--- src/rtl/divider_arbiter.sv ---
// divider_arbiter
//   Shares one multi-cycle 8-bit divider between four requesters. Each
//   requester owns a one-deep holding register; a round-robin FSM picks the
//   next pending requester, launches the divider, waits for the result
//   (bounded by a timeout), and returns it on a shared response bus with a
//   one-hot completion pulse.
//
// Ports
//   clk, rst                        clock, synchronous active-low reset
//   req_valid[3:0] / req_ready[3:0] per-requester handshake
//   req_dividend / req_divisor      requester i operands at bits [8i+7:8i]
//   rsp_valid[3:0]                  one-cycle completion pulse per requester
//   rsp_quotient/remainder/err      shared result, held until the next response
//   div_strt, div_dividend/divisor  divider launch and operands
//   div_quotient/remainder          divider results
//   div_infinite, div_idle          divider divide-by-zero and idle flags
//   busy                            high whenever the FSM is not arbitrating
//
// Parameter
//   TIMEOUT_CYCLES                  WAIT_DONE cycles before the op is aborted
//
// Build option
//   DIVIDER_ARBITER_ZERO_BYPASS_EN  when defined, a zero divisor is answered
//                                   directly from ARB (q=FF, r=dividend, err=1)
//                                   without starting the divider.

module divider_arbiter #(
    parameter int TIMEOUT_CYCLES = 32
) (
    input  logic        clk,
    input  logic        rst,
    input  logic [3:0]  req_valid,
    output logic [3:0]  req_ready,
    input  logic [31:0] req_dividend,
    input  logic [31:0] req_divisor,
    output logic [3:0]  rsp_valid,
    output logic [7:0]  rsp_quotient,
    output logic [7:0]  rsp_remainder,
    output logic        rsp_err,
    output logic        div_strt,
    output logic [7:0]  div_dividend,
    output logic [7:0]  div_divisor,
    input  logic [7:0]  div_quotient,
    input  logic [7:0]  div_remainder,
    input  logic        div_infinite,
    input  logic        div_idle,
    output logic        busy
);

    localparam int CNT_W = (TIMEOUT_CYCLES < 2) ? 1 : $clog2(TIMEOUT_CYCLES + 1);

    typedef enum logic [2:0] {
        S_ARB,
        S_LAUNCH,
        S_WAIT_START,
        S_WAIT_DONE,
        S_RESPOND
    } state_t;

    state_t           state_q, state_d;
    logic [3:0]       pend_q, pend_d, pend_clr;
    logic [3:0][7:0]  hold_dd_q, hold_dv_q;
    logic [1:0]       grant_q, grant_d;
    logic [1:0]       last_q, last_d;
    logic [1:0]       rr_pick;
    logic             err_q, err_d;
    logic [CNT_W-1:0] cnt_q, cnt_d;
    logic             ws_q, ws_d;
    logic [7:0]       rquo_q, rquo_d;
    logic [7:0]       rrem_q, rrem_d;
    logic             rerr_q, rerr_d;

    // Round-robin: first pending index after last_q. Scanning the offsets
    // from far to near lets the nearest pending index win; offset 4 wraps
    // back to last_q itself so a lone requester can be served repeatedly.
    always_comb begin
        rr_pick = last_q;
        for (int k = 4; k >= 1; k--) begin
            if (pend_q[2'(last_q + 2'(k))]) begin
                rr_pick = 2'(last_q + 2'(k));
            end
        end
    end

    // A requester's slot is frozen while pending; the clear from RESPOND only
    // ever targets a pending slot, so it can never collide with an accept.
    assign pend_d    = (pend_q & ~pend_clr) | (req_valid & ~pend_q);
    assign req_ready = ~pend_q;
    assign busy      = (state_q != S_ARB);

    assign rsp_quotient  = rquo_q;
    assign rsp_remainder = rrem_q;
    assign rsp_err       = rerr_q;

    // Operands are presented only while the divider owns the operation.
    always_comb begin
        div_dividend = 8'd0;
        div_divisor  = 8'd0;
        if (state_q == S_LAUNCH || state_q == S_WAIT_START || state_q == S_WAIT_DONE) begin
            div_dividend = hold_dd_q[grant_q];
            div_divisor  = hold_dv_q[grant_q];
        end
    end

    always_comb begin
        state_d   = state_q;
        grant_d   = grant_q;
        last_d    = last_q;
        err_d     = err_q;
        cnt_d     = cnt_q;
        ws_d      = ws_q;
        rquo_d    = rquo_q;
        rrem_d    = rrem_q;
        rerr_d    = rerr_q;
        pend_clr  = 4'd0;
        div_strt  = 1'b0;
        rsp_valid = 4'd0;

        case (state_q)
            S_ARB: begin
                cnt_d = '0;
                ws_d  = 1'b0;
                if ((|pend_q) && div_idle) begin
                    grant_d = rr_pick;
                    state_d = S_LAUNCH;
`ifdef DIVIDER_ARBITER_ZERO_BYPASS_EN
                    if (hold_dv_q[rr_pick] == 8'd0) begin
                        rquo_d  = 8'hFF;
                        rrem_d  = hold_dd_q[rr_pick];
                        rerr_d  = 1'b1;
                        state_d = S_RESPOND;
                    end
`endif
                end
            end

            S_LAUNCH: begin
                div_strt = 1'b1;
                err_d    = div_infinite;
                cnt_d    = '0;
                ws_d     = 1'b0;
                state_d  = S_WAIT_START;
            end

            // The divider must leave idle within two cycles of the start
            // pulse; otherwise it never accepted the operation.
            S_WAIT_START: begin
                if (!div_idle) begin
                    state_d = S_WAIT_DONE;
                end else if (ws_q) begin
                    rquo_d  = 8'd0;
                    rrem_d  = 8'd0;
                    rerr_d  = 1'b1;
                    state_d = S_RESPOND;
                end else begin
                    ws_d = 1'b1;
                end
            end

            // cnt_q counts completed WAIT_DONE cycles, so cnt_q == T-1 means
            // this is the T-th cycle and the counter reaches T at its end.
            S_WAIT_DONE: begin
                cnt_d = cnt_q + 1'b1;
                if (div_idle) begin
                    rquo_d  = div_quotient;
                    rrem_d  = div_remainder;
                    rerr_d  = err_q;
                    state_d = S_RESPOND;
                end else if (cnt_q == CNT_W'(TIMEOUT_CYCLES - 1)) begin
                    rquo_d  = 8'd0;
                    rrem_d  = 8'd0;
                    rerr_d  = 1'b1;
                    state_d = S_RESPOND;
                end
            end

            S_RESPOND: begin
                rsp_valid[grant_q] = 1'b1;
                pend_clr[grant_q]  = 1'b1;
                last_d             = grant_q;
                state_d            = S_ARB;
            end

            default: state_d = S_ARB;
        endcase
    end

    always_ff @(posedge clk) begin
        if (!rst) begin
            state_q   <= S_ARB;
            pend_q    <= 4'd0;
            hold_dd_q <= '0;
            hold_dv_q <= '0;
            grant_q   <= 2'd0;
            last_q    <= 2'd3;
            err_q     <= 1'b0;
            cnt_q     <= '0;
            ws_q      <= 1'b0;
            rquo_q    <= 8'd0;
            rrem_q    <= 8'd0;
            rerr_q    <= 1'b0;
        end else begin
            state_q <= state_d;
            pend_q  <= pend_d;
            grant_q <= grant_d;
            last_q  <= last_d;
            err_q   <= err_d;
            cnt_q   <= cnt_d;
            ws_q    <= ws_d;
            rquo_q  <= rquo_d;
            rrem_q  <= rrem_d;
            rerr_q  <= rerr_d;
            for (int i = 0; i < 4; i++) begin
                if (req_valid[i] && !pend_q[i]) begin
                    hold_dd_q[i] <= req_dividend[8*i +: 8];
                    hold_dv_q[i] <= req_divisor[8*i +: 8];
                end
            end
        end
    end

endmodule

--- config.mk ---
export PLATFORM = asap7
export DESIGN_NAME = divider_arbiter
export DESIGN_NICKNAME = d
export VERILOG_FILES = /design/src/rtl/divider_arbiter.sv
export SDC_FILE = /design/constraint.sdc
export NUM_CORES = 1
export LEC_CHECK = 0
export BUFFER_PORTS_ARGS = -buffer_cell BUFx2_ASAP7_75t_R
export CAP_MARGIN = 20
export CORE_ASPECT_RATIO = 0.7
export CORE_MARGIN = 1
export CORE_UTILIZATION = 56
export CORNER = BC
export CTS_BUF_LIST = BUFx4_ASAP7_75t_R
export CTS_CLUSTER_SIZE = 25
export DETAILED_ROUTE_END_ITERATION = 16
export PLACE_DENSITY = 0.84
export REMOVE_ABC_BUFFERS = 1
export SYNTH_ARGS = -nofsm -noshare
export SYNTH_HDL_FRONTEND = slang
export SYNTH_SLANG_ARGS = --single-unit
--- constraint.sdc ---
# times in ps, capacitances in fF
create_clock -name clk -period 260 [get_ports clk]
set_input_delay 39 -clock clk [delete_from_list [all_inputs] [get_ports clk]]
set_output_delay 39 -clock clk [all_outputs]
set_load 5 [all_outputs]
# [After elaboration in Yosys (flattened, before gate mapping)]
# Cells that the tools add are included.
[totals] ram_bits=0 romBits=0 out_inout_bits=43 wordCells=105 ff_bits=100 mem_count=0 latchBits=0 in_bits=88
[op_classes] n_mux=40 n_addsub=4 reduce_logical=23 div_mod_pow=0 bitwise=5 order_cmp=5 n_shift=0 n_eq_ne=10 n_mul=0
[ops] operator="two-way mux 8 bit" count=9
[ops] operator="binary-select mux 8 bit (select 2 bit)" count=2
[ops] operator="case mux 8 bit (2 select lines)" count=2
[ops] operator="two-way mux 3 bit" count=5
[ops] operator="< comparator 2 x 3 -> 1 bit (second input constant)" count=4
[ops] operator="case mux 3 bit (4 select lines)" count=1
[ops] operator="case mux 6 bit (2 select lines)" count=1
[ops] operator="two-way mux 1 bit" count=10
[ops] operator="AND 4 bit" count=2
[ops] operator="NOT 4 bit" count=2
[ops] operator="adder 6 x 1 -> 6 bit (second input constant)" count=1
[ops] operator="binary-select mux 1 bit (select 2 bit)" count=3
[ops] operator="== test 3 x 2 -> 1 bit (second input constant)" count=2
[ops] operator="== test 6 x 5 -> 1 bit (second input constant)" count=1
[ops] operator="logical AND 1 bit" count=6
[ops] operator="two-way mux 2 bit" count=3
[ops] operator="!= test 2 bit (second input constant)" count=3
[ops] operator="nonzero test 2 bit" count=3
[ops] operator="adder 2 bit (second input constant)" count=2
[ops] operator="logical NOT 1 bit" count=4
[ops] operator="two-way mux 4 bit" count=1
[ops] operator="bitwise OR 4 bit" count=1
[ops] operator="case mux 1 bit (2 select lines)" count=2
[ops] operator="AND reduction 2 bit" count=2
[ops] operator="other kinds (14)" count=15

# [Depth between registers and ports, before layout]
# Gate-level depths: netlist (run 1).
[logic_depth] depth_word=8 depth_mapped=8 mapped_depth_nobuf=5

# [Least setup slack after synthesis (run 1)]
# No wires, ideal clock.
[synth_timing] path_kind="flip-flop to flip-flop" startpoint="register pend_q[0] (netlist name)" endpoint="register rquo_q[0], in the netlist rsp_quotient[0]" required_time_ps=244.6 synth_period_minus_slack_ps=190.3 setup_slack_ps=69.7 path_stages_with_launch=7 arrival_time_ps=174.9 setup_ps=15.4 n_path_buf=1 path_cell_list="DFFHQNx1 -> AND4x1 -> OR2x2 -> AOI21x1 -> NAND3x2 -> BUFx6f -> AO32x1"
[synth_lines] item="end signal, assigned" line="210" rtl="rquo_q <= rquo_d;"
[synth_lines] item="end, declared" line="69" rtl="logic [7:0] rquo_q, rquo_d;"

# [Final worst setup path (run 1)]
[layout_timing] startpoint="register grant_q[1]" endpoint="output port div_divisor[0]"
[layout_via] elab_chain_len=3
[layout_lines] item="start, declared" line="63" rtl="logic [1:0] grant_q, grant_d;"
[layout_lines] item="start signal, assigned" line="205" rtl="grant_q <= grant_d;"
[layout_lines] item="binary-select mux 8 bit (select 2 bit)" line="101" rtl="div_divisor = hold_dv_q[grant_q];"
[layout_lines] item="two-way mux 8 bit (implied by the code)" line="101"
[layout_lines] item="two-way mux 8 bit" line="99" rtl="if (state_q == S_LAUNCH || state_q == S_WAIT_START || state_q == S_WAIT_DONE) begin"
[layout_lines] item="end, declared" line="42" rtl="output logic [7:0] div_divisor,"
# Every way passes these cells. The select of a mux whose other input is x is not followed.

==> flow_metrics.tcl, run 1 <==
set metrics [dict create \
    outcome "complete, no violations" \
    synth.top_cells.by_count "NAND2x1_ASAP7_75t_R (112), OA211x2_ASAP7_75t_R (103), DFFHQNx1_ASAP7_75t_R (100)" \
    max_slew_headroom_pct 64.0 \
    detailedRoute.firstPassIterationCount 4 \
    async_flop_share_pct 0 \
    die_x_um 15.1 \
    worst_pin_slew_ps 115 \
    die-area_um2 169 \
    worst_hold_path_type "input pin to register" \
    worstSkewPairLatency_ps 50 \
    drt_first_iter_violations 134 \
    starting_density_of_the_core_pct 58.0 \
    min_period_ps 251 \
    post-cts-setup-buffer-count 0 \
    synth_area_leader_cell "DFFHQNx1_ASAP7_75t_R" \
    numPlacedInstances 687 \
    finalCritPeriodShare_pct 96.4 \
    dominantRegCellSynth "DFFHQNx1_ASAP7_75t_R" \
    detail_route.drc_violations 0 \
    grt_max_degree 69 \
    cts_max_path_buffers 2 \
    place.port_buffers 130 \
    final_area_um2 79.7 \
    routed-via-count 5224 \
    synth_cell_type_count 24 \
    place.detailed.hpwl_um 991 \
    synthesis.yosys.warnings 1 \
    chipHeight_um 11.2 \
    synth_most_common_cell "NAND2x1_ASAP7_75t_R" \
    worst_clock_skew_ps 3.73 \
    cp-end-kind "output pin" \
    critical_path_peak_fanout 50 \
    grt-ovfl-total 0 \
    post_route_cells_drive_above_1_share_pct 47.0 \
    syn-mean-instance-area_um2 0.129 \
    cp_data_arrival_time_ps 212 \
    cts.htree.levels 3 \
    pre_cts_ws_ps 55.3 \
    fp-row-count 33 \
    synth.yosys.seq_area_share_pct 43.2 \
    nNetsFinal 736 \
    avgViaCountPerCell 7.27 \
    postSynthCellCount 522 \
    finalHoldViolCount 0 \
    synthesized_area_um2 67.5 \
    number_of_nets_with_antenna_violations_after_routing 0 \
    report.final.slew_viol_count 0 \
    grt_pass1_vias 4933 \
    powerDensity_mw_per_mm2 21700 \
    peakVddDrop_v 0.00602 \
    design.portCount 131 \
    fin_cells 719 \
    grt_first_pass_wirelength_mm 2.29 \
    final.setup.tns_ps 0 \
    clock_input_transition_at_the_sequential_cells_of_the_worst_setup_and_hold_paths_ps 26 \
    cts_num_sinks 100 \
    crit_required_ps 221 \
    drt_wl_total_mm 1.41 \
    setup-violations-final 0 \
    cts_tree "done" \
    core_area_um2 116 \
    critical_path.startpoint_type "register" \
    grt_util_all_layers_pct 10.5 \
    tritoncts.num_buffers 9 \
    timing.fmax_mhz 3990 \
    max_cap_violations 0 \
    total_leakage_power_nw 49.7 \
    yosysTopAreaCellShare_pct 43.2 \
    routed_wire_length_per_instance_um 1.96 \
    syn_to_layout_area_delta_pct 18.1 \
    fin_total_pwr_mw 1.73 \
    root_buffer "BUFx4_ASAP7_75t_R" \
    placedInstanceArea_um2 76.7 \
    path_class "register to output pin" \
    num_antenna_cells 0 \
    flip_flop_and_latch_count_after_synthesis 100 \
    place.gp.congestion 0.548 \
    synthTopCellsByArea "DFFHQNx1_ASAP7_75t_R (43%), OA211x2_ASAP7_75t_R (18%), NAND2x1_ASAP7_75t_R (15%)" \
    rsz0062_at_grt "false" \
    final.setup.worst_slack_ps 9.38 \
]
-- cell type report --
| class | count | area [um2] |
|---|---|---|
| Sequential cell | 100 | 29.2 |
| Clock inverter | 7 | 0.831 |
| Clock buffer | 9 | 0.919 |
| Tap cell | 66 | 1.92 |
| Timing Repair Buffer | 154 | 11.5 |
| Multi-Input combinational cell | 314 | 32.3 |
| Fill cell | 606 | 36.7 |
| Inverter | 69 | 3.02 |
-- cells by family (layout without fill, tap and decap cells) --
kind of cell | after synthesis | in the layout | share of synthesized area (%)
buffers and inverters | 108 | 239 | 8.92
AO/OA/AOI/OAI | 164 | 164 | 27.7
AND/OR/NAND/NOR | 150 | 150 | 20.2
flip-flops | 100 | 100 | 43.2
-- worst max-delay path, cell delays in order (launching register included) --
cell and delay [ps]:
DFFHQNx2_ASAP7_75t_R 46, BUFx10_ASAP7_75t_R 26, NAND2x1_ASAP7_75t_R 18, OA211x2_ASAP7_75t_R 21, OA21x2_ASAP7_75t_R 16, BUFx2_ASAP7_75t_R 19
-- report_power, final --
part | total, mW | internal, mW | switching [mW]
sequential | 0.714 | 0.660 | 0.0544
combinational | 0.705 | 0.316 | 0.388
clock | 0.315 | 0.102 | 0.213
total | 1.73 | 1.08 | 0.656
-- metrics by stage --
stage                     hold slack, ps  util, %
after detailed placement            40.4     65.9
after floorplan                     34.7        -
final                               5.05     68.5
after global routing                2.53     68.5
after CTS                           5.04     68.4
after global placement              40.5     65.9
-- state kept, by name, indices dropped and copies added, names as in the netlist --
| name | cells |
|---|---|
| hold_dv_q | 32 |
| last_q | 2 |
| rsp_err | 1 |
| state_q | 3 |
| grant_q | 2 |
| pend_q | 4 |
| hold_dd_q | 32 |
| cnt_q | 6 |
| ws_q | 1 |
| rsp_quotient | 8 |
| rsp_remainder | 8 |
| err_q | 1 |
-- layer usage --
metal	up-vias	wire length, um	track usage (%)
M4	85	201	5.12
M2	2707	498	23.0
M7	-	0	0
M1	2048	-	-
M6	0	0	0
M3	384	633	19.3
M5	0	76	4.08
-- worst paths after layout --
check / depth (start not counted) / from / slack (ps) / to
min: 2 / req_divisor[8] / 5 / hold_dv_q[8]$_SDFFE_PN0P_
max reg2reg: 4 / state_q[1]$_SDFFE_PN0P_ / 51 / rsp_quotient[2]$_SDFFE_PN0P_
max: 5 / grant_q[1]$_SDFFE_PN0P_ / 9 / div_divisor[0]
min reg2reg: 1 / rsp_err$_SDFFE_PN0P_ / 41 / rsp_err$_SDFFE_PN0P_
-- timing repair --
action | in CTS | in global routing
endpoints found under the setup margin | 0 | 9
resized for setup | 0 | 2
hold endpoints to repair | 16 | 0
hold buffers | 16 | 0
-- placed cells by master (no fill, tap or decap), types with 2 or more instances in the layout --
cell type / synthesis / layout
AND2x2_ASAP7_75t_R: 3 / 3
AND3x1_ASAP7_75t_R: 8 / 8
AND4x1_ASAP7_75t_R: 3 / 3
AO21x1_ASAP7_75t_R: 9 / 9
AO32x1_ASAP7_75t_R: 18 / 18
AOI211x1_ASAP7_75t_R: 2 / 2
AOI21x1_ASAP7_75t_R: 5 / 5
BUFx2_ASAP7_75t_R: 36 / 146
BUFx3_ASAP7_75t_R: 1 / 6
BUFx4_ASAP7_75t_R: 0 / 9
DFFHQNx1_ASAP7_75t_R: 100 / 98
DFFHQNx2_ASAP7_75t_R: 0 / 2
INVx1_ASAP7_75t_R: 69 / 69
INVx2_ASAP7_75t_R: 0 / 2
INVx6_ASAP7_75t_R: 0 / 2
NAND2x1_ASAP7_75t_R: 112 / 112
NAND3x2_ASAP7_75t_R: 2 / 2
NOR2x1_ASAP7_75t_R: 9 / 9
OA211x2_ASAP7_75t_R: 103 / 103
OA21x2_ASAP7_75t_R: 23 / 23
OAI21x1_ASAP7_75t_R: 2 / 2
OR2x2_ASAP7_75t_R: 4 / 4
OR3x1_ASAP7_75t_R: 5 / 5
OR4x1_ASAP7_75t_R: 3 / 3
No activity file was read; power rests on OpenSTA's default activity.
==> run 2: changes to the inputs <==
--- a/config.mk
+++ b/config.mk
@@ -5,6 +5,7 @@
 export SDC_FILE = /design/constraint.sdc
 export NUM_CORES = 1
 export LEC_CHECK = 0
+export ABC_AREA = 1
 export BUFFER_PORTS_ARGS = -buffer_cell BUFx2_ASAP7_75t_R
 export CAP_MARGIN = 20
 export CORE_ASPECT_RATIO = 0.7
@@ -14,7 +15,8 @@
 export CTS_BUF_LIST = BUFx4_ASAP7_75t_R
 export CTS_CLUSTER_SIZE = 25
 export DETAILED_ROUTE_END_ITERATION = 16
-export PLACE_DENSITY = 0.84
+export HOLD_SLACK_MARGIN = 5.0
+export PLACE_DENSITY = 0.83
 export REMOVE_ABC_BUFFERS = 1
 export SYNTH_ARGS = -nofsm -noshare
 export SYNTH_HDL_FRONTEND = slang
==> run 2 against run 1 <==
Final area is 11% higher. Setup slack lost 3.6 ps. Via count grew 8.5%. Combinational power decreased by 7.9%. Sequential power down 1%. Critical path depth grew 1. Total power is 2.6% lower.
==> flow_metrics.tcl, run 2 <==
set metrics [dict create \
    design.portCount 131 \
    synth_cell_type_count 26 \
    fin_total_pwr_mw 1.69 \
    powerDensity_mw_per_mm2 19000 \
    setup-violations-final 0 \
    path_depth 6 \
    starting_density_of_the_core_pct 58.1 \
    core_area_um2 124 \
    cts_max_path_buffers 2 \
    cts_tree "done" \
    synth_area_leader_cell "DFFHQNx1_ASAP7_75t_R" \
    outcome "complete, no violations" \
    min_period_ps 254 \
    drt_wl_total_mm 1.59 \
    place.detailed.hpwl_mm 1.11 \
    yosys.area_share.xor_xnor_pct 0.668 \
    routed_wire_length_per_instance_um 1.93 \
    grt_first_pass_wirelength_mm 2.51 \
    synthesis.yosys.warnings 1 \
    grt_pass1_vias 5240 \
    chipHeight_um 11.5 \
    fp-row-count 34 \
    n_fill_cell 614 \
    detailedRoute.firstPassIterationCount 3 \
    multi_input_comb_area_um2 35.5 \
    most_used_cells_in_the_layout_excluding_fill_and_tap_cells "BUFx2_ASAP7_75t_R (191), INVx1_ASAP7_75t_R (100), DFFHQNx1_ASAP7_75t_R (98), NAND2x1_ASAP7_75t_R (91), OA211x2_ASAP7_75t_R (65)" \
    utilization_pct 71.7 \
    post_route_cells_drive_above_1_share_pct 42.1 \
    synth_simple_gate_area_share_pct 15.9 \
    placedInstanceArea_um2 81.9 \
    cp-end-kind "output pin" \
    critical_path.startpoint_type "register" \
    hold_start "req_divisor[25]" \
    critical_path_peak_fanout 12 \
    num_antenna_cells 0 \
    finalCritPeriodShare_pct 97.8 \
    cts.htree.levels 3 \
    routed-via-count 5666 \
    grt_util_all_layers_pct 10.7 \
    yosysTopAreaCellShare_pct 40.5 \
    die-area_um2 179 \
    synthTopCellsByArea "DFFHQNx1_ASAP7_75t_R (41%), NAND2x1_ASAP7_75t_R (11%), OA211x2_ASAP7_75t_R (11%)" \
    root_buffer "BUFx4_ASAP7_75t_R" \
    crit_slowest_cell "DFFHQNx2_ASAP7_75t_R" \
    postSynthCellCount 570 \
    max_cap_violations 0 \
    crit_required_ps 221 \
    worstSkewPairLatency_ps 52 \
    synth.top_cells.by_count "INVx1_ASAP7_75t_R (102), DFFHQNx1_ASAP7_75t_R (100), NAND2x1_ASAP7_75t_R (91)" \
    path_common_cell "BUFx6f_ASAP7_75t_R" \
    r2r.worst_path.cells 7 \
    syn-mean-instance-area_um2 0.126 \
    place.gp.congestion 0.552 \
    critPathBufInv 3 \
    grt_max_degree 75 \
    synthesized_area_um2 72.0 \
    drt_first_iter_violations 159 \
    avgViaCountPerCell 6.88 \
    highest_utilization_routing_layer_at_the_global_route_stage "M2" \
    power_frac_comb_pct 38.4 \
    flip_flop_and_latch_count_after_synthesis 100 \
    reg_top3 "hold_dd_q x32, hold_dv_q x32" \
    dominantRegCellSynth "DFFHQNx1_ASAP7_75t_R" \
    number_of_nets_with_antenna_violations_after_routing 0 \
    synth_comb_area_leader "compound AO/OA/AOI/OAI gates" \
    synth_fa_ha_area_share_pct 0 \
    max_slew_headroom_pct 58.1 \
    worst_clock_skew_ps 4.82 \
    clock_power_share_pct 19.8 \
    cts_num_sinks 100 \
    beginning_of_the_worst_register_to_register_path "state_q[0]$_SDFFE_PN0P_" \
    power.share.switching_pct 40.2 \
    grt-ovfl-total 0 \
    peakVddDrop_v 0.00542 \
    mostFrequentLayoutCell "BUFx2_ASAP7_75t_R" \
    synth.yosys.seq_area_share_pct 40.5 \
    gr-usage-m2_pct 25.6 \
    synthesized_area_fraction_occupied_by_ao_oa_aoi_and_oai_cells_pct 32.5 \
    tritoncts.num_buffers 9 \
    crit_path_cell_trace "BUFx6f, NOR2x2, BUFx6f, AOI22x1, AOI21x1, BUFx2" \
    worst_setup_path_startpoint "grant_q[1]$_SDFFE_PN0P_" \
    final_area_um2 88.9 \
    critPathTopFamily "buffers and inverters" \
    worst_hold_path_type "input pin to register" \
    final-seq-area_um2 29.2 \
    finalHoldViolCount 0 \
    numPlacedInstances 744 \
    syn_to_layout_area_delta_pct 23.5 \
    report.final.slew_viol_count 0 \
    die_x_um 15.6 \
    cp_data_arrival_time_ps 215 \
    synth_most_common_cell "INVx1_ASAP7_75t_R" \
    clock_input_transition_at_the_sequential_cells_of_the_worst_setup_and_hold_paths_ps 24 \
    path_class "register to output pin" \
    timing.hold.worst_path_depth 2 \
    power_switching_mw 0.679 \
    use_m4_pct 3.08 \
    sequentialPowerShare_pct 41.8 \
    nNetsFinal 838 \
    place.port_buffers 130 \
    detail_route.drc_violations 0 \
    fin_cells 823 \
    crit_path_largest_cell_delay_ps 54 \
    async_flop_share_pct 0 \
    timing.fmax_mhz 3930 \
    worst_pin_slew_ps 134 \
    total_leakage_power_nw 54.4 \
    grt_use_m3_pct 20.1 \
    internal_power_contribution_mw 1.01 \
]
## run 2: path summary, 6_finish.rpt
| check | end | slack (ps) |
|---|---|---|
| max | div_divisor[1] | 6 |
| min | hold_dv_q[25]$_SDFFE_PN0P_ | 7 |
| max reg2reg | rsp_quotient[4]$_SDFFE_PN0P_ | 40 |
| min reg2reg | rsp_err$_SDFFE_PN0P_ | 39 |
## run 2: metrics by stage
stage          hold slack (ps)  setup WS [ps]  TNS, ps
2_1_floorplan             35.1           47.0        0
3_3_place_gp              36.4           52.0        0
3_5_place_dp              37.6           46.5        0
4_1_cts                   5.16           2.03        0
5_1_grt                   5.02         -0.207   -0.207
6_report                  6.99           5.75        0
## run 2: area by class of cell
class	count	area share, %
Multi-Input combinational cell	329	39.9
Sequential cell	100	32.8
Timing Repair Buffer	206	17.5
Inverter	104	5.18
Tap cell	68	2.23
Clock inverter	7	1.28
Clock buffer	9	1.03
## run 2: power groups by stage
stage	Sequential, mW	Combinational, mW	Clock, mW
2_1_floorplan	0.722	0.466	0
3_3_place_gp	0.722	0.601	0
3_5_place_dp	0.723	0.612	0
4_1_cts	0.704	0.626	0.334
5_1_grt	0.709	0.675	0.350
6_report	0.706	0.649	0.334
## run 2: logic make-up (layout without fill, tap and decap cells)
| group | after synthesis | in the layout |
|---|---|---|
| buffers and inverters | 141 | 326 |
| AND/OR/NAND/NOR | 130 | 130 |
| flip-flops | 100 | 100 |
| XOR/XNOR | 3 | 3 |
| AO/OA/AOI/OAI | 196 | 196 |
## run 2: layer usage
| metal | wire, um | up-vias |
|---|---|---|
| M4 | 169 | 103 |
| M7 | 0 | - |
| M6 | 0 | 0 |
| M3 | 739 | 376 |
| M1 | - | 2242 |
| M5 | 85 | 0 |
| M2 | 597 | 2945 |
## run 2: what timing repair did
action                                  4_1_cts  5_1_grt
endpoints found under the setup margin       12       16
pin swaps                                     0        0
resized for setup                             5        3
setup buffers                                 0        2
hold buffers                                 31       30
hold endpoints to repair                     31       30
## run 2: worst reg2reg max path, stage delays in order, from the launching register on
cell	delay [ps]
DFFHQNx1_ASAP7_75t_R	54
INVx2_ASAP7_75t_R	11
AND3x1_ASAP7_75t_R	44
NAND2x2_ASAP7_75t_R	11
AOI21x1_ASAP7_75t_R	32
BUFx3_ASAP7_75t_R	34
OAI21x1_ASAP7_75t_R	15
AOI21x1_ASAP7_75t_R	10
==> run 3: changes to the inputs <==
--- a/config.mk
+++ b/config.mk
@@ -10,13 +10,12 @@
 export CAP_MARGIN = 20
 export CORE_ASPECT_RATIO = 0.7
 export CORE_MARGIN = 1
-export CORE_UTILIZATION = 56
+export CORE_UTILIZATION = 37
 export CORNER = BC
 export CTS_BUF_LIST = BUFx4_ASAP7_75t_R
 export CTS_CLUSTER_SIZE = 25
 export DETAILED_ROUTE_END_ITERATION = 16
 export HOLD_SLACK_MARGIN = 5.0
-export PLACE_DENSITY = 0.83
 export REMOVE_ABC_BUFFERS = 1
 export SYNTH_ARGS = -nofsm -noshare
 export SYNTH_HDL_FRONTEND = slang
==> run 3 against run 2 <==
Wire length rose by 5.7%. Largest power group unchanged. Clock power hardly changed. Clock skew fell by 0.95 ps. Global-route usage decreased by 2.6 points. Core utilization fell by 24 points. Non-clock buffer count grew 17. Combinational power up 0.9%. Setup slack improved by 5.4 ps. Sequential share of layout area down 0.66 points. Total power about the same. Clock-buffer cell count did not move. Die area increased by 43%.
==> flow_metrics.tcl, run 3 (same netlist as run 2, synthesis figures left out) <==
set metrics [dict create \
    outcome "complete, no violations" \
    max_cap_violations 0 \
    n_fill_cell 960 \
    placedInstanceArea_um2 82.4 \
    post_route_cells_drive_above_1_share_pct 43.0 \
    routed-via-count 5755 \
    cts_tree "done" \
    final_area_um2 90.7 \
    chipHeight_um 13.7 \
    final.setup.tns_ps 0 \
    num_antenna_cells 0 \
    min_period_ps 249 \
    grt_max_degree 55 \
    critical_path.startpoint_type "register" \
    setup-violations-final 0 \
    place.detailed.hpwl_mm 1.20 \
    reg_top3 "hold_dd_q x32, hold_dv_q x32" \
    place.port_buffers 130 \
    die_x_um 18.7 \
    fp-row-count 42 \
    worst_hold_path_type "input pin to register" \
    worstSkewPairLatency_ps 51 \
    powerDensity_mw_per_mm2 18600 \
    grt_pass1_vias 5358 \
    cts_num_sinks 100 \
    most_used_cells_in_the_layout_excluding_fill_and_tap_cells "BUFx2_ASAP7_75t_R (206), INVx1_ASAP7_75t_R (101), DFFHQNx1_ASAP7_75t_R (99), NAND2x1_ASAP7_75t_R (91), OA211x2_ASAP7_75t_R (65)" \
    place.gp.congestion 0.567 \
    finalCritPeriodShare_pct 95.7 \
    drt_wl_total_mm 1.68 \
    internal_power_contribution_mw 1.01 \
    core_area_um2 189 \
    worst_pin_slew_ps 110 \
    clock_power_share_pct 19.7 \
    avgViaCountPerCell 6.72 \
    worst_clock_skew_ps 3.87 \
    cp_data_arrival_time_ps 210 \
    mostFrequentLayoutCell "BUFx2_ASAP7_75t_R" \
    cp-end-kind "output pin" \
    grt_util_all_layers_pct 8.11 \
    crit_required_ps 221 \
    root_buffer "BUFx4_ASAP7_75t_R" \
    report.final.slew_viol_count 0 \
    drt_first_iter_violations 90 \
    critical_path_peak_fanout 8 \
    number_of_nets_with_antenna_violations_after_routing 0 \
    power_switching_mw 0.678 \
    rsz0062_at_grt "false" \
    peakVddDrop_v 0.00562 \
    regToRegSetupSlack_ps 57 \
    clock_input_transition_at_the_sequential_cells_of_the_worst_setup_and_hold_paths_ps 23 \
    whs_ps 7.37 \
    die-area_um2 255 \
    routed_wire_length_per_instance_um 1.97 \
    fin_total_pwr_mw 1.69 \
    utilization_pct 48.1 \
    sequentialPowerShare_pct 41.5 \
    nNetsFinal 855 \
    finalHoldViolCount 0 \
    max_slew_headroom_pct 65.6 \
    timing.fmax_mhz 4020 \
    starting_density_of_the_core_pct 38.2 \
    total_leakage_power_nw 55.1 \
    syn_to_layout_area_delta_pct 25.9 \
    tritoncts.num_buffers 9 \
    design.portCount 131 \
    cts_max_path_buffers 2 \
    power_frac_comb_pct 38.8 \
    power.share.switching_pct 40.2 \
    grt_first_pass_wirelength_mm 2.62 \
    detailedRoute.firstPassIterationCount 4 \
    detail_route.drc_violations 0 \
    grt-ovfl-total 0 \
    cts.htree.levels 3 \
    path_class "register to output pin" \
]
==> run 3: area by class of cell <==
type / count / area [um2] / area share [%]
well taps: 84 / 2.45 / 2.70
repair buffers: 223 / 16.8 / 18.5
flip-flops and latches: 100 / 29.2 / 32.2
clock buffers: 9 / 0.919 / 1.01
clock inverters: 7 / 1.33 / 1.46
inverters: 104 / 4.59 / 5.07
multi-input cells: 329 / 35.4 / 39.1
==> run 3: worst max-delay path, cell delays in order, from the launching register on <==
cell,delay (ps)
DFFHQNx2_ASAP7_75t_R,51
INVx1_ASAP7_75t_R,19
NOR2x1_ASAP7_75t_R,14
BUFx3_ASAP7_75t_R,24
AOI22x1_ASAP7_75t_R,16
AOI21x1_ASAP7_75t_R,11
BUFx2_ASAP7_75t_R,23
==> run 3: per-layer routing <==
metal	track usage, %	up-vias	wire (um)
M6	0	0	0
M1	-	2276	-
M5	2.55	0	85
M3	14.5	344	721
M4	3.11	97	154
M7	0	-	0
M2	19.7	3038	722
==> run 3: worst paths after layout <==
kind / start / to / depth (start not counted)
worst max-delay path: grant_q[0]$_SDFFE_PN0P_ / div_divisor[5] / 6
worst max register to register: state_q[1]$_SDFFE_PN0P_ / rsp_remainder[2]$_SDFFE_PN0P_ / 7
worst min register to register: rsp_err$_SDFFE_PN0P_ / rsp_err$_SDFFE_PN0P_ / 1
worst min-delay path: req_dividend[2] / hold_dd_q[2]$_SDFFE_PN0P_ / 2
==> run 3: per-stage QoR <==
step	worst slack, ps	std cells
after floorplan	47.0	533
after global placement	57.3	761
after detailed placement	51.2	761
after CTS	3.69	830
after global routing	1.03	856
final	11.1	856
==> run 3: what timing repair did <==
item / in CTS / in global routing
hold buffers: 52 / 24
setup buffers: 1 / 2
resized for setup: 1 / 4
gates cloned: 0 / 0
hold endpoints to repair: 52 / 24
setup endpoints to repair: 13 / 16
==> run 3: power groups by stage <==
| stage | registers [mW] | logic [mW] | clock network (mW) |
|---|---|---|---|
| finish | 0.700 | 0.655 | 0.332 |
| floorplan | 0.722 | 0.466 | 0 |
| CTS | 0.700 | 0.641 | 0.338 |
| global placement | 0.723 | 0.612 | 0 |
| global route | 0.704 | 0.684 | 0.353 |
| detailed placement | 0.723 | 0.617 | 0 |
